$ cat src/rtl/node_turn_executor.sv
// node_turn_executor: node detection, path_mapping handshake and turn manoeuvres for the line follower.
// Optional TURN_WATCHDOG_EN: spin timeout that latches a sticky fault.
module node_turn_executor #(
    parameter int NODE_DEB     = 4,
    parameter int PLAN_WAIT    = 16,
    parameter int CLEAR_CYC    = 3125,
    parameter int TURN_MIN     = 1563,
    parameter int TURN_TIMEOUT = 31250
) (
    input  logic       clk_3125KHz,
    input  logic       reset,
    input  logic       start,
    input  logic       line_l,
    input  logic       line_c,
    input  logic       line_r,
    input  logic [1:0] turn_flag,
    output logic       node_flag,
    output logic       node_changed,
    output logic [1:0] mtr_l,
    output logic [1:0] mtr_r,
    output logic       busy,
    output logic       fault
);
    localparam int W  = $clog2(TURN_TIMEOUT + 1);
    localparam int DW = $clog2(NODE_DEB + 1);
    localparam logic [W-1:0]  PLAN_END  = W'(PLAN_WAIT - 1);
    localparam logic [W-1:0]  CLEAR_END = W'(CLEAR_CYC - 1);
    localparam logic [W-1:0]  SPIN_MIN  = W'(TURN_MIN);
    localparam logic [DW-1:0] DEB_END   = DW'(NODE_DEB - 1);
`ifdef TURN_WATCHDOG_EN
    localparam logic [W-1:0]  TO_END    = W'(TURN_TIMEOUT - 1);
`endif
    localparam logic [3:0] IDLE = 4'd0, FOLLOW = 4'd1, NODE = 4'd2, REQ = 4'd3, PLAN = 4'd4,
                           CLEAR = 4'd5, SPIN_OUT = 4'd6, SPIN_IN = 4'd7, FAULT = 4'd8;
    logic [1:0] rst_sync;
    logic rst;
    logic [3:0] state, state_n;
    logic [W-1:0] cnt, cnt_n, cnt_inc;
    logic [DW-1:0] deb, deb_n, deb_inc;
    logic armed, armed_n, node_flag_n, node_changed_n, fault_n, all_hi;
    logic [1:0] turn, turn_n, laps, laps_n, mtr_l_n, mtr_r_n;
    // Reset asserts immediately, releases on a clock edge
    always_ff @(posedge clk_3125KHz or posedge reset)
        if (reset) rst_sync <= 2'b11;
        else rst_sync <= {rst_sync[0], 1'b0};
    assign rst = rst_sync[1];
    assign all_hi = line_l & line_c & line_r;
    assign cnt_inc = (&cnt) ? cnt : cnt + 1'b1;
    assign deb_inc = (&deb) ? deb : deb + 1'b1;
    always_comb begin
        state_n = state;
        cnt_n = cnt_inc;
        deb_n = deb;
        armed_n = armed;
        turn_n = turn;
        laps_n = laps;
        mtr_l_n = mtr_l;
        mtr_r_n = mtr_r;
        node_flag_n = 1'b0;
        node_changed_n = 1'b0;
        fault_n = fault;
        case (state)
            IDLE: begin
                mtr_l_n = 2'b00;
                mtr_r_n = 2'b00;
                deb_n = '0;
                cnt_n = '0;
                armed_n = 1'b1;
                if (start) state_n = FOLLOW;
            end
            FOLLOW: begin
                if (!start) begin
                    state_n = IDLE;
                    mtr_l_n = 2'b00;
                    mtr_r_n = 2'b00;
                    deb_n = '0;
                end else begin
                    mtr_l_n = (line_l ^ line_r) ? {1'b0, line_r} : (line_l | line_c | line_r) ? 2'b01 : mtr_l;
                    mtr_r_n = (line_l ^ line_r) ? {1'b0, line_l} : (line_l | line_c | line_r) ? 2'b01 : mtr_r;
                    armed_n = armed | ~all_hi;
                    deb_n = (all_hi && armed) ? deb_inc : '0;
                    if (all_hi && armed && deb == DEB_END) begin
                        state_n = NODE;
                        node_flag_n = 1'b1;
                        mtr_l_n = 2'b00;
                        mtr_r_n = 2'b00;
                        deb_n = '0;
                    end
                end
            end
            NODE: begin
                state_n = REQ;
                node_changed_n = 1'b1;
                cnt_n = '0;
            end
            REQ: state_n = PLAN;
            PLAN: if (cnt == PLAN_END) begin
                turn_n = turn_flag;
                state_n = CLEAR;
                cnt_n = '0;
                mtr_l_n = 2'b01;
                mtr_r_n = 2'b01;
            end
            CLEAR: if (cnt == CLEAR_END) begin
                cnt_n = '0;
                if (turn == 2'd0) begin
                    state_n = FOLLOW;
                    armed_n = 1'b0;
                    deb_n = '0;
                end else begin
                    state_n = SPIN_OUT;
                    laps_n = (turn == 2'd2) ? 2'd2 : 2'd1;
                    mtr_l_n = (turn == 2'd3) ? 2'b10 : 2'b01;
                    mtr_r_n = (turn == 2'd3) ? 2'b01 : 2'b10;
                end
            end
            SPIN_OUT: if (!line_c && cnt >= SPIN_MIN) begin
                state_n = SPIN_IN;
                cnt_n = '0;
            end
            SPIN_IN: if (line_c) begin
                cnt_n = '0;
                laps_n = laps - 2'd1;
                state_n = (laps == 2'd1) ? FOLLOW : SPIN_OUT;
                if (laps == 2'd1) begin
                    armed_n = 1'b0;
                    deb_n = '0;
                    mtr_l_n = 2'b01;
                    mtr_r_n = 2'b01;
                end
            end
            FAULT: cnt_n = cnt;
            default: state_n = IDLE;
        endcase
`ifdef TURN_WATCHDOG_EN
        if ((state == SPIN_OUT || state == SPIN_IN) && cnt == TO_END) begin
            state_n = FAULT;
            mtr_l_n = 2'b00;
            mtr_r_n = 2'b00;
            fault_n = 1'b1;
        end
`endif
    end
    always_ff @(posedge clk_3125KHz or posedge rst)
        if (rst) begin
            state <= IDLE;
            cnt <= '0;
            deb <= '0;
            armed <= 1'b0;
            turn <= 2'd0;
            laps <= 2'd0;
            mtr_l <= 2'b00;
            mtr_r <= 2'b00;
            node_flag <= 1'b0;
            node_changed <= 1'b0;
            busy <= 1'b0;
            fault <= 1'b0;
        end else begin
            state <= state_n;
            cnt <= cnt_n;
            deb <= deb_n;
            armed <= armed_n;
            turn <= turn_n;
            laps <= laps_n;
            mtr_l <= mtr_l_n;
            mtr_r <= mtr_r_n;
            node_flag <= node_flag_n;
            node_changed <= node_changed_n;
            busy <= (state_n != IDLE) && (state_n != FAULT);
            fault <= fault_n;
        end
endmodule
$ cat config.mk
export PLATFORM = ihp-sg13g2
export DESIGN_NAME = node_turn_executor
export DESIGN_NICKNAME = d
export VERILOG_FILES = /design/src/rtl/node_turn_executor.sv
export SDC_FILE = /design/constraint.sdc
export NUM_CORES = 1
export LEC_CHECK = 0
export BUFFER_PORTS_ARGS = -buffer_cell sg13g2_buf_4
export CORE_ASPECT_RATIO = 1.75
export CORE_MARGIN = 20
export CORE_UTILIZATION = 52
export DETAILED_ROUTE_END_ITERATION = 16
export GPL_TIMING_DRIVEN = 0
export PLACE_DENSITY = 0.72
export SYNTH_ARGS = -nofsm -noshare
export SYNTH_HDL_FRONTEND = slang
export SYNTH_SLANG_ARGS = --single-unit
$ cat constraint.sdc
create_clock -name clk_3125KHz -period 1.4 [get_ports clk_3125KHz]
set_input_delay 0.07 -clock clk_3125KHz [delete_from_list [all_inputs] [get_ports clk_3125KHz]]
set_output_delay 0.07 -clock clk_3125KHz [all_outputs]
set_load 0.02 [all_outputs]
### Word level (Yosys, flattened, before mapping)

Index checks and enable logic that the tools add are counted.

| storage, ports and cells | value |
|---|---|
| register bits | 36 |
| output and inout port bits | 8 |
| word-level logic and storage cells | 124 |
| input bits | 8 |

| cells by class | value |
|---|---|
| eq/ne operators | 24 |
| muxes and demuxes | 58 |
| add/sub/neg operators | 3 |
| reduce and logical (&&, ||, !) cells | 19 |
| magnitude comparators | 1 |
| bitwise operators | 7 |

Operator list:

| operator | number |
|---|---|
| 15-bit one-hot mux with 6 select lines | 1 |
| 15-bit two-way mux | 5 |
| 2-bit two-way mux | 20 |
| 4-bit one-hot mux with 9 select lines | 1 |
| 3-bit two-way mux | 10 |
| 4-bit two-way mux | 7 |
| 2-bit one-hot mux with 5 select lines | 2 |
| 4-bit by 3-bit equality test with 1-bit output, second input constant | 4 |
| 15-bit by 1-bit adder with 15-bit output, second input constant | 1 |
| 15-bit by 12-bit equality test with 1-bit output, second input constant | 1 |
| 15-bit by 4-bit equality test with 1-bit output, second input constant | 1 |
| 15-bit by 11-bit greater-or-equal comparator with 1-bit output, second input constant | 1 |
| 15-bit AND reduction | 1 |
| 2-bit inequality test, second input constant | 7 |
| 3-bit one-hot mux with 4 select lines | 1 |
| 6-bit AND reduction | 2 |
| 5-bit inequality test, second input constant | 2 |
| 1-bit two-way mux | 9 |
| 4-bit by 2-bit equality test with 1-bit output, second input constant | 2 |
| 4-bit nonzero test | 2 |
| 7-bit AND reduction | 1 |
| 5-bit nonzero test | 1 |
| 2-bit equality test, second input constant | 2 |
| 4-bit by 1-bit equality test with 1-bit output, second input constant | 1 |
| 21 further kinds | 27 |

### Longest topological paths before layout

Gate-level depths: netlist of the first run.

| logic depth | value |
|---|---|
| word-level depth | 9 |
| depth in mapped cells | 9 |
| gate-level depth less buffers | 7 |

### Worst setup path after synthesis of the first run

OpenSTA, ideal clock, no wires.

| timing path | value |
|---|---|
| path kind | register -> register |
| start point | register cnt[0] |
| end point | register mtr_l[0] |
| stages on the path, launching flop included | 6 |
| period minus slack after synthesis | 1282 ps |
| buffers on the path | 0 |
| required time | 1278 ps |
| path slack | 118 ps |
| arrival | 1160 ps |
| library setup time | 122 ps |
| path through | dfrbpq_1 > nand4_1 > or3_1 > and4_2 > nor3_2 > mux2_1 |

| on the way | value |
|---|---|
| longest elaborated chain between the ends | 3 |
| elaborated cells on any way between the ends | 5 |
| those cells by class | 4 x eq/ne; 1 x reduce/logical |

RTL lines:

| element | RTL line | source |
|---|---|---|
| start, declared | 38 | `logic [W-1:0] cnt, cnt_n, cnt_inc;` |
| start signal, assigned | 160 | `cnt <= cnt_n;` |
| 15-bit by 4-bit equality test with 1-bit output / 15-bit by 12-bit equality test with 1-bit output (equally long branches) | 97, 104 |  |
| 2-bit inequality test (no line) | n/a |  |
| 7-bit AND reduction (no line) (*) | n/a |  |
| end signal, assigned | 165 | `mtr_l <= mtr_l_n;` |
| end, declared | 19 | `output logic [1:0] mtr_l,` |

Every way passes the cells marked *; elsewhere a longest branch is shown, timed or not.
A chain may end at the register's enable or synchronous reset.

### Worst setup path in the final report of the first run

| timing path | value |
|---|---|
| start point | register cnt[4] |
| end point | register mtr_l[1] |

Same word-level chain as after synthesis.

==> run metrics, run 1 <==
Metal2 WL around 4400 um; slowest cell on the critical path or4_1; row count 29; core area 7160 um^2; PortBufs 13; critical path class register to register; die area between 15000 and 20000 um^2; # H-tree levels 3; CP dominant cell by count nor3_2; post-route ant nets 0; vias in the first global route roughly 1900; vias around 2100; synth warn 1; drt first pass iters 4; Via density ~6.6; hold slack roughly 0.028 ns; Syn Area/Cell about 15 um^2; initial antenna violation count 0; GPL Wtd Cong between 0.4 and 0.5; fmax between 0.7 and 0.8 GHz; Setup Skew 0.00609 ns; CTS buffer count 9; commonest non-fill, non-tap cell in the layout buf_1; first-pass GRT wire length 12200 um; Synth-to-Final Area Change 18.8%; Final setup viols 0; die width 106 um; clock sinks 36; Power, Total roughly 2.1 mW; Peak VDD IR 4.90 mV; Worst-path clk slew around 0.040 ns; Synth Cell Area about 4000 um^2; max_cap viols 0; Iter 0 DRT Violations 126; sequential element share of the synthesized area 44.8%; DRC viols 0; crit path max fanout 5; Setup crit start kind register; pins over their fanout limit 0; final wirelength between 7000 and 8000 um; # fillers 378; largest net degree at the start of global routing 9; outcome complete, no violations; final global-route overflow total 0; io pins 16; Hold Violations, Final 0; Post-Syn Nets 267; Slew @ Worst Pin between 0.2 and 0.3 ns; worst rel slew slack 89.9%; Cell variety after synth 34; Pwr Density roughly 460 nW/um^2; CTS Buffer Depth 2; max-slew violations 0; Leakage Power approximately 180 nW; Tcrit/Tclk final 97.9%; Clk Latency, worst-skew pair 0.23 ns; Mapped Cells approximately 260; # diodes 0; Data arrival, critical path 1.48 ns; Initial Util 55.0%; Well Taps 0; RSZ-0062 raised after global routing yes; CTS tree built; share of layout cells above drive strength 1 between 10% and 20%; Yosys reg bits 36; die height approximately 160 um; Root Buffer Master buf_4; CP Data Required Time roughly 1.5 ns; min cycle time layout around 1.4 ns; Metal4 wire length between 900 and 1000 um; DR WL Metal3 2670 um; Setup crit end kind register; crit-path max cell delay approximately 0.28 ns; min-delay worst type input pin to register; commonest cells after routing, fill and taps aside 35 x buf_1, 25 x nor2_1, 25 x dfrbpq_1; crit-path cells nand4_1 -> or4_1 -> nor3_2 -> nor2_2 -> nor3_2 -> mux2_1; WL/cell around 24 um; DP Wirelength around 5800 um; # nets final approximately 330; Tot GR Track Use around 7%
critical path: cells and delay by family, from the launching register on:
kind / cells / cell delay, ns
and+or+nand+nor: 5 / 0.85
DFF: 1 / 0.21
muxes: 1 / 0.20
repair_timing:
item,CTS,global route
hold buffers,1,0
setup endpoints to repair,25,25
setup buffers,6,22
pin swaps,7,15
cloned,0,0
resized for setup,7,20
endpoints found under the hold margin,1,0
power breakdown:
part           switching (mW)  internal [mW]
combinational           0.124         0.0999
clock                   0.248          0.244
sequential             0.0148           1.42
metrics by stage:
stage               std cells  area (um^2)  worst slack (ns)  utilization, %  TNS, ns
finish                    326         4680            0.0289            65.3        0
global route              326         4680           -0.0391            65.3   -0.159
CTS                       305         4460           0.00962            62.3        0
detailed placement        286         4230            -0.258            59.1    -3.27
global placement          272         4130           -0.0905            57.7   -0.655
floorplan                 259         3940             0.118               -        0
cells by family after synthesis:
kind of cell	share of synthesized area [%]
muxes	3.23
other	0.369
DFF	44.8
buffers and inverters	4.42
AOI/OAI and AO/OA	14.5
and+or+nand+nor	32.7
synthesized netlist by cell type:
cell | number | share of area [%]
a21o_1 | 5 | 1.6
a21oi_1 | 18 | 4.1
a21oi_2 | 1 | 0.37
a221oi_1 | 3 | 1.1
a22oi_1 | 7 | 1.9
and2_1 | 5 | 1.2
and3_1 | 4 | 1.3
and4_1 | 1 | 0.37
and4_2 | 1 | 0.41
buf_1 | 5 | 0.92
buf_2 | 4 | 0.92
buf_4 | 1 | 0.37
dfrbpq_1 | 36 | 45
inv_1 | 16 | 2.2
mux2_1 | 7 | 3.2
nand2_1 | 20 | 3.7
nand2b_1 | 11 | 2.5
nand2b_2 | 2 | 0.74
nand3_1 | 11 | 2.5
nand3b_1 | 2 | 0.65
nand4_1 | 6 | 1.7
nor2_1 | 26 | 4.8
nor2_2 | 1 | 0.28
nor2b_1 | 9 | 2.1
nor3_1 | 5 | 1.2
nor3_2 | 5 | 2.1
nor4_1 | 3 | 0.83
nor4_2 | 2 | 1.1
o21ai_1 | 23 | 5.3
or2_1 | 5 | 1.2
or3_1 | 4 | 1.3
or4_1 | 8 | 2.9
tiehi | 1 | 0.18
tielo | 1 | 0.18
worst paths after layout:
path,depth (start not counted),slack [ns],from,end
max,6,0.03,cnt[4],mtr_l[1]
min,3,0.03,start,armed
min in group asynchronous,2,0.06,reset,rst_sync[1]
max in group asynchronous,3,0.31,rst_sync[1],cnt[2]
max reg2reg,6,0.03,cnt[4],mtr_l[1]
min reg2reg,0,0.20,rst_sync[0],rst_sync[1]
state kept, by name, summed over array words and instances, names as in the netlist:
| register | count |
|---|---|
| armed | 1 |
| busy | 1 |
| cnt | 15 |
| deb | 3 |
| laps | 2 |
| mtr_l | 2 |
| mtr_r | 2 |
| node_changed | 1 |
| node_flag | 1 |
| rst_sync | 2 |
| state | 4 |
| turn | 2 |
per-layer routing:
layer	part of all wire [%]	track usage, %
Metal4	12	0.0296
Metal2	55	21.4
Metal3	33	8.21
Metal5	0	0
final cells by class:
class / instances / area (um^2) / area share (%)
multi-input cells: 195 / 2000 / 42.8
inverters: 16 / 87.1 / 1.86
plain buffers: 8 / 72.6 / 1.55
repair buffers: 56 / 562 / 12.0
flip-flops and latches: 36 / 1780 / 38.1
tie cells: 2 / 14.5 / 0.310
clock buffers: 9 / 131 / 2.79
clock inverters: 4 / 21.8 / 0.466
No activity file was read; power rests on OpenSTA's default activity.
==> inputs of run 2 (changes only) <==
--- a/config.mk
+++ b/config.mk
@@ -5,13 +5,13 @@
 export SDC_FILE = /design/constraint.sdc
 export NUM_CORES = 1
 export LEC_CHECK = 0
-export BUFFER_PORTS_ARGS = -buffer_cell sg13g2_buf_4
 export CORE_ASPECT_RATIO = 1.75
 export CORE_MARGIN = 20
 export CORE_UTILIZATION = 52
 export DETAILED_ROUTE_END_ITERATION = 16
+export DONT_BUFFER_PORTS = 1
 export GPL_TIMING_DRIVEN = 0
-export PLACE_DENSITY = 0.72
+export PLACE_DENSITY = 0.69
 export SYNTH_ARGS = -nofsm -noshare
 export SYNTH_HDL_FRONTEND = slang
 export SYNTH_SLANG_ARGS = --single-unit
==> run metrics, run 2 (synthesis gave the netlist of run 1 again) <==
# nets final ~320; DP Wirelength between 5000 and 6000 um; Slew @ Worst Pin around 0.24 ns; CTS Buffer Depth 2; DRC viols 0; Setup Skew between 0.003 and 0.004 ns; fmax 0.714 GHz; crit-path max cell delay 0.21 ns; min cycle time layout 1.40 ns; critical path class register to register; final wirelength ~7700 um; die width about 110 um; max_cap viols 0; drt first pass iters 4; Tot GR Track Use 6.64%; # fillers around 390; Place WS -0.226 ns; largest net degree at the start of global routing 9; Peak VDD IR 4.63 mV; final global-route overflow total 0; worst rel slew slack between 90% and 100%; first-pass GRT wire length 11400 um; max reg flops 15; WL/cell around 24 um; Well Taps 0; commonest non-fill, non-tap cell in the layout buf_1; Largest Register cnt; slowest cell on the critical path dfrbpq_1; Hold Violations, Final 0; Iter 0 DRT Violations 113; max-slew violations 0; Final setup viols 1; row count 29; die height around 160 um; CTS buffer count 9; die area 16400 um^2; pins over their fanout limit 0; Setup crit start kind register; CTS tree built; share of layout cells above drive strength 1 16.1%; vias in the first global route around 1800; outcome finished, violations left; Crit path max-delay family simple AND/OR/NAND/NOR gates; crit path max fanout 8; post-route ant nets 0; crit-path cells buf_2 -> buf_1 -> nand4_1 -> nor4_1 -> or4_1 -> nor3_2 -> buf_8 -> mux2_1; Pwr Density about 460 nW/um^2; Setup WS post-layout -0.00144 ns; commonest cells after routing, fill and taps aside 35 x buf_1, 29 x dfrbpq_1, 24 x nor2_1; Tcrit/Tclk final 100%; multi-input combinational cell area between 2000 and 2500 um^2; Top Registers cnt: 15 flops, state: 4 flops, deb: 3 flops; # H-tree levels 3; Leakage Power 184 nW; Bufs and invs on worst path 3; Data arrival, critical path about 1.5 ns; failing checks negative setup slack; Setup crit end kind register; PortBufs 0; Worst-path clk slew 0.04 ns; clock sinks 36; io pins 16; RSZ-0062 raised after global routing yes; Via density approximately 6.5; Initial Util about 55%; Clk Latency, worst-skew pair approximately 0.23 ns; Layout Utilization a little over three fifths; # diodes 0; GPL Wtd Cong between 0.4 and 0.5; min-delay worst type input pin to register; Root Buffer Master buf_4; CP Data Required Time between 1.5 and 2 ns; core area between 7000 and 8000 um^2; Power, Total 2.09 mW; initial antenna violation count 0; vias 2053; Synth-to-Final Area Change 14.9%; register area about 1800 um^2
==> run 2: cell types whose count changed in the layout (fill, tap and decap cells not counted) <==
cell / before / now
a21oi_1: 17 / 15
a21oi_2: 2 / 4
buf_2: 11 / 13
buf_4: 24 / 10
buf_8: 2 / 1
dfrbpq_1: 25 / 29
dfrbpq_2: 11 / 7
dlygate4sd3_1: 1 / 4
nor2_1: 25 / 24
nor2_2: 2 / 3
==> run 2: final timing paths <==
check                                   end  cells past startpoint  slack [ns]         from
worst max register to register     mtr_l[0]                      8      -0.001     state[0]
worst min-delay path                  armed                      3        0.05       line_r
worst min register to register  rst_sync[1]                      0        0.19  rst_sync[0]
max in group asynchronous          mtr_l[0]                      3        0.54  rst_sync[1]
worst max-delay path               mtr_l[0]                      8      -0.001     state[0]
min in group asynchronous       rst_sync[0]                      2        0.37        reset
==> run 2: final cells by class <==
type	count	share of cell area, %
Multi-Input combinational cell	195	44.6
Sequential cell	36	39.3
Timing Repair Buffer	46	8.90
Clock buffer	9	2.89
Inverter	16	1.93
Buffer	8	1.60
Clock inverter	4	0.481
Tie cell	2	0.321
==> run 2: per-layer routing <==
metal   vias up  global-route usage (%)  routed length [um]
Metal5        -                       0                   0
Metal2      934                    20.1                4560
Metal1     1051                       -                   -
Metal4        0                   0.325                 561
Metal3       68                    7.75                2560
==> run 2: report_power, final <==
group          switching, mW  total (mW)  internal [mW]
Clock                  0.238       0.482          0.244
Combinational          0.106       0.173         0.0671
Sequential            0.0216        1.44           1.42
Total                  0.365        2.09           1.73
==> run 2: tightest hold or removal path: stages <==
cell      delay [ns]
nand3_1         0.07
nand2_1         0.05
a221oi_1        0.06
==> run 2: per-stage QoR <==
step	hold WS, ns	std cells	TNS [ns]	instance area (um^2)
after CTS	0.0504	299	0	4330
after global placement	0.170	259	-0.376	3940
after floorplan	0.166	259	0	3940
final	0.0511	316	-0.00144	4520
after global routing	0.0515	316	-0.399	4520
after detailed placement	0.175	274	-2.95	4050
==> run 2: what timing repair did <==
action	in CTS	in global routing
setup buffers	9	18
pin swaps	6	13
resized for setup	4	17
setup endpoints to repair	24	24
hold buffers	4	0
hold endpoints to repair	5	0
==> inputs of run 3 (changes only) <==
--- a/config.mk
+++ b/config.mk
@@ -12,6 +12,7 @@
 export DONT_BUFFER_PORTS = 1
 export GPL_TIMING_DRIVEN = 0
 export PLACE_DENSITY = 0.69
+export SETUP_SLACK_MARGIN = 0.5
 export SYNTH_ARGS = -nofsm -noshare
 export SYNTH_HDL_FRONTEND = slang
 export SYNTH_SLANG_ARGS = --single-unit
==> run metrics, run 3 (synthesis gave the netlist of run 1 again) <==
vias between 2000 and 2500; RSZ-0062 raised after global routing yes; Hold Violations, Final 0; Power, Total around 2.2 mW; crit-path max cell delay between 0.2 and 0.3 ns; switch share approximately 18%; Setup crit start kind register; max_cap viols 0; clock power share 23.4%; Via density between 6 and 7; fmax 0.736 GHz; first-pass GRT wire length 13100 um; vias in the first global route roughly 2000; Place WS -0.231 ns; Hold Path Origin line_r; Setup WS post-layout 0.0410 ns; beginning of the critical path cnt[5]; pins over their fanout limit 0; min cycle time layout between 1 and 1.5 ns; Tcrit/Tclk final 97.1%; Final setup viols 0; Slew @ Worst Pin roughly 0.25 ns; Initial Util about 55%; # H-tree levels 3; Synth-to-Final Area Change 32.7%; die area ~16000 um^2; Leakage Power between 150 and 200 nW; final global-route overflow total 0; CTS Buffer Depth 2; CTS tree built; Clk Latency, worst-skew pair roughly 0.23 ns; final wirelength ~8800 um; commonest non-fill, non-tap cell in the layout buf_1; hold slack 0.0487 ns; row count 29; share of layout cells above drive strength 1 between 20 and 30%; CP Data Required Time ~1.5 ns; post-route insts no fill between 300 and 400; # nets final 363; Sw Pwr approximately 0.40 mW; Well Taps 0; Tot GR Track Use roughly 7.5%; Peak VDD IR 4.29 mV; # diodes 0; slowest cell on the critical path or4_1; GPL Wtd Cong 0.463; commonest cells after routing, fill and taps aside 56 x buf_1, 23 x o21ai_1, 20 x buf_2; Iter 0 DRT Violations 184; worst r2r src cnt[5]; die height ~160 um; hold-critical path depth 3; # fillers 324; max reg flops 15; post-route ant nets 0; Pwr Density 418 nW/um^2; outcome complete, no violations; drt first pass iters 4; worst rel slew slack 90.2%; CTS buffer count 9; sequential share of power roughly 66%; Setup Skew between 0.005 and 0.006 ns; Largest Register cnt; max-slew violations 0; FF-to-FF path depth 6; min-delay worst type input pin to register; Worst-path clk slew roughly 0.040 ns; core area just over 7000 um^2; Data arrival, critical path around 1.5 ns; DP Wirelength between 5000 and 6000 um; Top Registers cnt: 15 flops, state: 4 flops, deb: 3 flops; crit-path cells nand4_1 -> or4_1 -> nor3_2 -> nor2_2 -> or4_1 -> or4_1; combinational power share a little over a tenth; critical path class register to register; DRC viols 0; Setup crit end kind register; io pins 16; crit path max fanout 3; PortBufs 0; CP dominant cell by count or4_1; initial antenna violation count 0; cell internal pwr 1.79 mW; clock sinks 36; die width roughly 110 um; WL/cell about 25 um; Placed Cells 273; Root Buffer Master buf_4; largest net degree at the start of global routing 9
==> run 3: final cells by class <==
cell class	count	area [um^2]	area share, %
multi-input combinational	195	2100	40.1
sequential	36	1800	34.4
timing repair buffer	85	907	17.4
buffer	10	149	2.85
clock buffer	11	145	2.78
inverter	16	94.3	1.81
clock inverter	4	21.8	0.417
tie	2	14.5	0.278
==> run 3: worst paths after layout <==
check / to / slack, ns
worst max-delay path: busy / 0.04
worst min-delay path: armed / 0.05
worst max register to register: busy / 0.04
worst min register to register: rst_sync[1] / 0.20
max in group asynchronous: mtr_r[0] / 0.61
min in group asynchronous: node_changed / 0.31
==> run 3: through the flow <==
stage	utilization (%)	TNS (ns)	area (um^2)
2_1_floorplan	-	0	3990
3_3_place_gp	55.7	-0.111	3990
3_5_place_dp	57.1	-2.82	4090
4_1_cts	68.1	0	4880
5_1_grt	73.0	-0.0221	5230
6_report	73.0	0	5230
==> run 3: worst max-delay path: cells and delay by family (launching register included) <==
family / cells / cell delay [ns]
flops: 1 / 0.20
simple gates: 6 / 1.04
==> run 3: layer usage <==
metal   share of wire [%]  routed length, um  up-vias  global-route usage (%)
Metal1                  -                  -     1138                       -
Metal2                 56               4970     1055                    22.6
Metal3                 32               2850      144                    8.48
Metal4                 11                993        2                   0.592
Metal5              0.034                  3        -                       0
==> run 3: repair_timing <==
item	in CTS	in global routing
hold buffers	4	0
setup buffers	41	26
resized for setup	46	25
endpoints found under the hold margin	5	0
pin swaps	29	23
setup endpoints to repair	41	33
==> run 3: power by group through the flow <==
stage / clock (mW) / sequential [mW] / combinational [mW]
after floorplan: 0 / 1.47 / 0.0973
after global placement: 0 / 1.48 / 0.126
after detailed placement: 0 / 1.46 / 0.159
after CTS: 0.521 / 1.45 / 0.210
after global routing: 0.575 / 1.45 / 0.246
final: 0.512 / 1.45 / 0.227
